--- config.mk ---
export PLATFORM = ihp-sg13g2
export DESIGN_NAME = semafor_ctrl
export DESIGN_NICKNAME = d
export VERILOG_FILES = /design/src/rtl/semafor_ctrl.sv
export SDC_FILE = /design/constraint.sdc
export NUM_CORES = 1
export LEC_CHECK = 0
export ABC_AREA = 1
export BUFFER_PORTS_ARGS = -buffer_cell sg13g2_buf_2
export CORE_AREA = 22 22 85 88
export DETAILED_ROUTE_END_ITERATION = 8
export DIE_AREA = 0 0 107 110
export GPL_ROUTABILITY_DRIVEN = 0
export PLACE_DENSITY = 0.63
export SYNTH_ARGS = -nofsm -noshare
export SYNTH_HDL_FRONTEND = slang
export SYNTH_SLANG_ARGS = --single-unit
--- constraint.sdc ---
create_clock -name clk -period 1 [get_ports clk]
set_input_delay 0.25 -clock clk [delete_from_list [all_inputs] [get_ports clk]]
set_output_delay 0.25 -clock clk [all_outputs]
set_load 0.005 [all_outputs]
--- src/rtl/semafor_ctrl.sv ---
// Pedestrian-actuated crossing controller: latched request, minimum car green, all-red clearance.
// Optional NIGHT_MODE_EN adds a `night` input and a flashing-yellow NIGHT state.
module semafor_ctrl #(
  parameter int CNT_W       = 8,
  parameter int T_MIN_GREEN = 5,
  parameter int T_YELLOW    = 3,
  parameter int T_ALLRED    = 1,
  parameter int T_PED       = 8
) (
  input  logic       clk,
  input  logic       rst,
  input  logic       tick,
  input  logic       ped_req,
`ifdef NIGHT_MODE_EN
  input  logic       night,
`endif
  output logic       R,
  output logic       Y,
  output logic       G,
  output logic       R_P,
  output logic       G_P,
  output logic       ped_wait,
  output logic [2:0] phase
);

  typedef enum logic [2:0] {
    S_GREEN   = 3'd0,
    S_YELLOW  = 3'd1,
    S_ALLRED1 = 3'd2,
    S_PED     = 3'd3,
    S_ALLRED2 = 3'd4,
    S_NIGHT   = 3'd5
  } state_t;

  localparam logic [CNT_W-1:0] MG_L  = CNT_W'(T_MIN_GREEN - 1);
  localparam logic [CNT_W-1:0] YEL_L = CNT_W'(T_YELLOW - 1);
  localparam logic [CNT_W-1:0] AR_L  = CNT_W'(T_ALLRED - 1);
  localparam logic [CNT_W-1:0] PED_L = CNT_W'(T_PED - 1);

  state_t           state, nxt;
  logic [CNT_W-1:0] cnt;
  logic             req_ok;

  // Requests are only latched in car-side states; PED and NIGHT ignore them.
  assign req_ok = (state == S_GREEN) || (state == S_YELLOW) ||
                  (state == S_ALLRED1) || (state == S_ALLRED2);

  always_comb begin
    nxt = state;
    case (state)
      S_GREEN:
        if (tick) begin
`ifdef NIGHT_MODE_EN
          if (night) nxt = S_NIGHT; else
`endif
          if (ped_wait && cnt == MG_L) nxt = S_YELLOW;
        end
      S_YELLOW:  if (tick && cnt == YEL_L) nxt = S_ALLRED1;
      S_ALLRED1: if (tick && cnt == AR_L)  nxt = S_PED;
      S_PED:     if (tick && cnt == PED_L) nxt = S_ALLRED2;
      S_ALLRED2: if (tick && cnt == AR_L)  nxt = S_GREEN;
`ifdef NIGHT_MODE_EN
      S_NIGHT:   if (tick && !night)       nxt = S_GREEN;
`endif
      default:   nxt = S_GREEN;
    endcase
  end

  always_ff @(posedge clk) begin
    if (rst) begin
      state    <= S_GREEN;
      cnt      <= '0;
      ped_wait <= 1'b0;
      R        <= 1'b0;
      Y        <= 1'b0;
      G        <= 1'b1;
      R_P      <= 1'b1;
      G_P      <= 1'b0;
      phase    <= 3'd0;
    end else begin
      state <= nxt;
      phase <= nxt;

      // Green counter saturates so a late request is served on the very next tick.
      if (nxt != state)
        cnt <= '0;
      else if (tick && !(state == S_GREEN && cnt == MG_L))
        cnt <= cnt + 1'b1;

      if (nxt == S_PED && state != S_PED)
        ped_wait <= 1'b0;
`ifdef NIGHT_MODE_EN
      else if (nxt == S_NIGHT)
        ped_wait <= 1'b0;
`endif
      else if (ped_req && req_ok)
        ped_wait <= 1'b1;

      // Lamps decoded from the next state so they line up with the registered phase.
      R   <= (nxt == S_ALLRED1) || (nxt == S_PED) || (nxt == S_ALLRED2);
      G   <= (nxt == S_GREEN);
      R_P <= (nxt == S_GREEN) || (nxt == S_YELLOW) ||
             (nxt == S_ALLRED1) || (nxt == S_ALLRED2);
      G_P <= (nxt == S_PED);
`ifdef NIGHT_MODE_EN
      if (nxt == S_NIGHT)
        Y <= (state != S_NIGHT) ? 1'b1 : (tick ? ~Y : Y);
      else
        Y <= (nxt == S_YELLOW);
`else
      Y <= (nxt == S_YELLOW);
`endif
    end
  end

endmodule

---- Word level (Yosys, flattened, before mapping) ----
Cells that the tools add are included.
word-level totals
  flip-flop bits (word level) ............. 17
  word-level logic and storage cells ...... 51
cells by class
  $add $sub $neg .......................... 1
  eq/ne operators ......................... 13
  mux-type cells .......................... 7
  reductions and logical operators ........ 22
operators by type and width
  kind                                            number
  2-to-1 mux 3 bit                                6
  == test 8 x 3 -> 1 bit (second input constant)  2
  case mux 3 bit (5 select lines)                 1
  == test 3 x 2 -> 1 bit (second input constant)  4
  adder 8 x 1 -> 8 bit (second input constant)    1
  == test 8 x 2 -> 1 bit (second input constant)  1
  logical AND 1 bit                               8
  logical NOT 8 bit                               1
  logical OR 1 bit                                8
  == test 3 x 1 -> 1 bit (second input constant)  2
  == test 3 bit (second input constant)           2
  logical NOT 3 bit                               2
  OR reduction 2 bit                              2
  != test 3 x 2 -> 1 bit (second input constant)  1
  != test 3 bit                                   1
  logical NOT 1 bit                               1

---- Longest topological paths before layout ----
Gate-level depths: netlist (run 1).
  word-level depth ........................ 9
  mapped depth ............................ 9
  depth with buffers taken out ............ 9

---- Least setup slack after synthesis (run 1) ----
OpenSTA, ideal clock, no wires.
  kind .................................... input -> register
  from .................................... input port tick
  to ...................................... register cnt[7]
  arrival ................................. 867 ps
  path slack .............................. 15 ps
  stages .................................. 7
  buffers on the path ..................... 0
  path through ............................ nand3_1 nor2_2 nand2_2 nor2_2 nand3_1 xnor2_1 nor2_2
on the way
  cells in the longest elaborated chain, start to end .. 5
  elaborated cells between the ends (all ways) .. 12
  those cells by class .................... eq/ne: 1; mux: 6; reduce/logical: 5
RTL lines
  what                                         line  source
  start: declaration                           12    input logic tick,
  logical AND 1 bit, on equally long branches  n/a
  2-to-1 mux 3 bit, on equally long branches   n/a
  case mux 3 bit (5 select lines)              50    case (state)
  != test 3 bit                                85    if (nxt != state)
  OR reduction 2 bit (no source line)          n/a
  end signal: assignment                       88    cnt <= cnt + 1'b1;
  end: declaration                             41    logic [CNT_W-1:0] cnt;
Parallel ways exist; a longest one is shown, timed or not.
A chain may end at the register's enable or synchronous reset.

---- Worst setup path after layout (run 1) ----
  from .................................... register cnt[4]
  to ...................................... register G
on the way
  cells in the longest elaborated chain, start to end .. 6
  elaborated cells between the ends (all ways) .. 16
  those cells by class .................... eq/ne: 3; mux: 7; reduce/logical: 6
RTL lines
  what                               line  source
  == test 8 x 3 -> 1 bit             56    if (ped_wait && cnt == MG_L) nxt = S_YELLOW;
  logical AND 1 bit                  56
  2-to-1 mux 3 bit                   56
  2-to-1 mux 3 bit                   52    if (tick) begin
  case mux 3 bit (5 select lines) *  50
  logical NOT 3 bit *                101   G <= (nxt == S_GREEN);
  end signal: assignment             101
  end: declaration                   19    output logic G,
Every way passes the cells marked *; elsewhere a longest branch is shown, timed or not.

==> results of run 1 <==
==> area by class of cell <==
class	instances	area (µm²)
multi-input cells	80	822
inverters	12	67.1
clock inverters	3	16.3
repair buffers	48	381
tie cells	17	123
fillers	238	1750
clock buffers	5	45.4
flip-flops and latches	17	838
==> state kept, by name, indices dropped and copies added (netlist names) <==
name      cells
state         3
R             1
R_P           1
G             1
G_P           1
Y             1
ped_wait      1
cnt           8
==> metal layers <==
layer / GRT usage / wire length, µm
Metal2: 0.103 / 1770
Metal3: 0.0503 / 1070
Metal4: 0 / 28
Metal5: 0 / 0
==> worst max-delay path by stage <==
stage,cells after the start,slack (ns),endpoint
after floorplan,7,0.02,cnt[7]
after global placement,7,-0.13,cnt[2]
after detailed placement,8,-0.15,cnt[6]
after CTS,10,-0.04,G
after global routing,10,-0.15,R_P
final,10,-0.05,G
==> logic make-up (layout without fill, tap and decap cells) <==
logic type,after synthesis,after routing,share of synthesized area
other,1,17,0.00443
AO/OA/AOI/OAI,5,5,0.0277
buffers and inverters,13,68,0.0488
XOR/XNOR,6,6,0.0532
flip-flops,17,17,0.509
AND/OR/NAND/NOR,69,69,0.357
==> power groups by stage <==
stage          combinational, mW  clock [mW]  sequential [mW]
2_1_floorplan             0.0383           0            0.933
3_3_place_gp              0.0625           0            0.934
3_5_place_dp              0.0633           0            0.934
4_1_cts                   0.0694       0.271            0.920
5_1_grt                   0.0928       0.291            0.919
6_report                  0.0829       0.256            0.921
==> Yosys cell counts <==
master    count
nand2_1      23
inv_1        12
buf_4         1
dfrbpq_1     17
nor3_2        1
nand3_1       7
tiehi         1
nor2b_1       4
a21oi_1       5
nand3b_1      1
xor2_1        1
nand2b_1      1
nor3_1        8
nor2_2        6
xnor2_1       5
nor2_1       15
nand2_2       3
==> critical path, cell delays in order, from the launching register on <==
cell,delay (ns)
dfrbpq_1,0.19
nor2_2,0.06
nand2_2,0.08
nor3_2,0.14
buf_2,0.12
nand2_2,0.05
nand2_2,0.04
nand2_2,0.05
nor2_2,0.10
nand2_2,0.06
nand2_2,0.03
==> timing repair <==
| action | CTS | global route |
|---|---|---|
| setup buffers | 3 | 0 |
| setup endpoints to repair | 14 | 15 |
| gates resized for setup | 5 | 27 |
| pin swaps | 2 | 11 |
==> stage by stage <==
step / util / cells / setup WS (ns)
2_1_floorplan: - / 127 / 0.0151
3_3_place_gp: 0.516 / 171 / -0.128
3_5_place_dp: 0.516 / 171 / -0.151
4_1_cts: 0.543 / 182 / -0.0446
5_1_grt: 0.568 / 182 / -0.151
6_report: 0.568 / 182 / -0.0494
==> results.tsv, run 1 <==
metric	value	unit
CP Capture Type	flip-flop	
Initial DRC Count	54	
first-pass GRT wire length	4610	µm
fin crit period	1.05	ns
clk root buf	buf_2	
Worst Hold Path EP	G	
Worst EP required	1.07	ns
violated checks	negative setup slack	
R2R depth	10	
diode count	0	
Setup-failing EPs final	12	
worst hold start	rst	
first-pass iteration count of the detailed router	4	
Cell Area, Synth	1640	µm²
placed cell area	2090	µm²
YS warnings	1	
drt total wl	2860	µm
worst hold slack	0.275	ns
WHS Path Cells	3	
Final WS setup	-0.0494	ns
CTS tree	built	
peak supply drop	3.57	mV
H-tree depth	2	
gr ovfl total	0	
Post-Syn Area per Cell	14.7	µm²
Max Cap Viol	0	
DIE HEIGHT	110	µm
status	finished with violations	
P&R area growth vs syn	40.1	%
Hold Path Class	in -> reg	
Max Clock Skew	0.00665	ns
CP Max Fanout	4	
ranking of synthesized cells by area	dfrbpq_1 51%, nand2_1 10%, nor2_1 6.7%	
total power	1.26	mW
unrepaired setup endpoints after global routing	true	
register area share after synthesis	0.509	
fmax	953	MHz
Die W	107	µm
internal power	1.06	mW
Antenna Nets Post-Route	0	
Post-Synthesis Cells	111	
dominant cell type by area after synthesis	dfrbpq_1	
R2R setup slack	-0.05	ns
share of the synthesized area in the top cell type	0.509	
Hold Fails Final Rpt	0	
share of cells above drive strength 1	0.324	
Max Buffers Root-to-Sink	2	
cts hold-fix bufs	0	
Port Buffers	12	
commonest cells after routing, fill and taps aside	33 x buf_1, 19 x buf_2, 17 x tiehi	
initial core utilization	0.405	
kind of critical path	reg -> reg	
Finished Cell Area	2290	µm²
Num CTS Buffers	5	
P_sw	0.203	mW
wire per inst	15.7	µm
Worst-Margin Slew	0.164	ns
Net Sw Frac	0.161	
antenna violations before repair	0	
most common cell after layout, fill and taps aside	buf_1	
via count	815	
Worst-path clk slew	0.06	ns
Pleak	117	nW
r2r startpoint	cnt[4]	
Tap Count	0	
critical path startpoint	cnt[4]	
worst skew pair latency	0.18	ns
Comb pwr share	0.066	
number of global-route vias before repair	791	
core area	4040	µm²
Die Area	11800	µm²
residual DRC count	0	
final cycle utilization of the critical path	1.05	
FP Rows	17	
sequential share of power	0.731	
synth unique cells	17	
# clock sinks	17	
pwr/cell area	550	nW/µm²
nets	185	
drt via density	4.48	
flop and latch count out of synthesis	17	
Critical Path Start Type	flip-flop	
I/O Pins	13	
GRT Util Overall	0.0368	
Worst EP arrival	1.12	ns
clock group share of total power	0.203	
HPWL after DPL	2160	µm
Reg2Reg Capture Point	G	
largest net degree at the start of global routing	9	
Slew Limit Fails	0	
Slew HR	0.934	
max-fanout violation count	0	
total negative slack	-0.244	ns
No activity file was read; power rests on OpenSTA's default activity.
==> run 2, diff against run 1 <==
MAX_ROUTING_LAYER = Metal4   (was not set)
==> run 2 against run 1 <==
Net effect: the run still ends with negative setup slack unresolved; worst setup slack got worse by 0.0025 ns; fmax fell by 0.24%; sequential share of layout area is the same; clock power about the same; utilization stayed put; routed wire length down 0.38%; highest routed layer unchanged; critical endpoint unchanged; combinational power about the same; largest power group unchanged; largest cell class unchanged; sequential cell count did not move; critical path depth stayed put.
==> results.tsv, run 2 (same netlist as run 1, synthesis figures left out) <==
metric	value	unit	change
status	finished with violations		unchanged
violated checks	negative setup slack		unchanged
residual DRC count	0		unchanged
Setup-failing EPs final	12		unchanged
Pleak	117	nW	unchanged
Reg2Reg Capture Point	G		unchanged
Finished Core Util	0.568		unchanged
Critical Path Start Type	flip-flop		unchanged
P&R area growth vs syn	40.1	%	unchanged
Hold Path Class	in -> reg		unchanged
via count	812		was 815
CP Max Fanout	4		unchanged
final cycle utilization of the critical path	1.05		about the same
core area	4040	µm²	unchanged
total negative slack	-0.269	ns	was -0.244 ns
Worst EP arrival	1.12	ns	about the same
Non-Filler Instances	182		unchanged
diode count	0		unchanged
Slew HR	0.935		was 0.934
largest net degree at the start of global routing	9		unchanged
max reg flops	8		unchanged
Hold Fails Final Rpt	0		unchanged
fmax	951	MHz	was 953 MHz
clk root buf	buf_2		unchanged
Num CTS Buffers	5		unchanged
fin crit period	1.05	ns	about the same
placed cell area	2090	µm²	unchanged
Port Buffers	12		unchanged
Die W	107	µm	unchanged
Final WS setup	-0.0519	ns	was -0.0494 ns
kind of critical path	reg -> reg		unchanged
peak supply drop	3.56	mV	was 3.57 mV
pwr/cell area	549	nW/µm²	was 550 nW/µm²
drt total wl	2850	µm	was 2860 µm
critical path startpoint	cnt[4]		unchanged
nets	185		unchanged
R2R depth	10		unchanged
Max Clock Skew	0.00639	ns	was 0.00665 ns
FP Rows	17		unchanged
Largest regs	cnt x8, state x3		unchanged
Die Area	11800	µm²	unchanged
first-pass iteration count of the detailed router	2		was 4
Max Buffers Root-to-Sink	2		unchanged
H-tree depth	2		unchanged
dpl cells	171		unchanged
gr ovfl total	0		unchanged
first-pass GRT wire length	4610	µm	unchanged
I/O Pins	13		unchanged
number of global-route vias before repair	800		was 791
CTS tree	built		unchanged
Tap Count	0		unchanged
Finished Cell Area	2290	µm²	unchanged
DIE HEIGHT	110	µm	unchanged
CP Capture Type	flip-flop		unchanged
R2R setup slack	-0.05	ns	about the same
antenna violations before repair	0		unchanged
Initial DRC Count	38		was 54
cts hold-fix bufs	0		unchanged
CP endpoint	G		unchanged
r2r startpoint	cnt[4]		unchanged
Fill cells	238		unchanged
Antenna Nets Post-Route	0		unchanged
GRT Util Overall	0.0509		was 0.0368
Max Cap Viol	0		unchanged
initial core utilization	0.405		unchanged
Biggest register	cnt		unchanged
max-fanout violation count	0		unchanged
Worst-path clk slew	0.06	ns	about the same
Worst EP required	1.07	ns	about the same
wire per inst	15.7	µm	about the same
worst hold slack	0.276	ns	was 0.275 ns
drt via density	4.46		was 4.48
commonest cells after routing, fill and taps aside	33 x buf_1, 19 x buf_2, 17 x tiehi		unchanged
worst skew pair latency	0.18	ns	about the same
most common cell after layout, fill and taps aside	buf_1		unchanged
Worst-Margin Slew	0.164	ns	about the same
share of cells above drive strength 1	0.324		unchanged
Slew Limit Fails	0		unchanged
HPWL after DPL	2160	µm	unchanged
unrepaired setup endpoints after global routing	true		unchanged
# clock sinks	17		unchanged
total power	1.26	mW	about the same
Setup WS pre-CTS	-0.151	ns	unchanged
[run 2: cell counts in the layout (fill, tap and decap cells not counted)]
Identical to the previous run, type by type.
[run 2: layout make-up]
class                      instances  area (µm²)  area share
inverter                          12        67.1      0.0293
sequential                        17         838       0.366
timing repair buffer              48         381       0.166
tie                               17         123      0.0538
multi-input combinational         80         822       0.358
clock inverter                     3        16.3     0.00712
clock buffer                       5        45.4      0.0198
[run 2: how the worst min path moves through the flow]
stage,start,end,slack [ns],cells after the start
after floorplan,ped_wait,ped_wait,0.29,2
after global placement,ped_wait,ped_wait,0.31,2
after detailed placement,ped_wait,ped_wait,0.32,2
after CTS,rst,G,0.26,3
after global routing,rst,G,0.27,3
final,rst,G,0.28,3
[run 2: power by group]
| group | switching, mW | internal (mW) |
|---|---|---|
| clock | 0.148 | 0.108 |
| sequential | 0.00528 | 0.916 |
| combinational | 0.0492 | 0.0334 |
| total | 0.202 | 1.06 |
[run 2: layer usage]
layer	vias to the layer above	track usage	routed length (µm)
Metal5	-	-	0
Metal4	0	0	44
Metal3	6	0.0503	1060
Metal2	322	0.103	1750
Metal1	484	-	-
[run 2: what timing repair did]
| action | 4_1_cts | 5_1_grt |
|---|---|---|
| resized for setup | 5 | 27 |
| cloned | 0 | 0 |
| pin swaps | 2 | 11 |
| endpoints found under the setup margin | 14 | 15 |
| setup buffers | 3 | 0 |
[run 2: worst max-delay path, cell delays in order (launching register included)]
cell and delay [ns]:
dfrbpq_1 0.19, nor2_2 0.06, nand2_2 0.08, nor3_2 0.14, buf_2 0.12, nand2_2 0.05
nand2_2 0.04, nand2_2 0.05, nor2_2 0.10, nand2_2 0.06, nand2_2 0.03
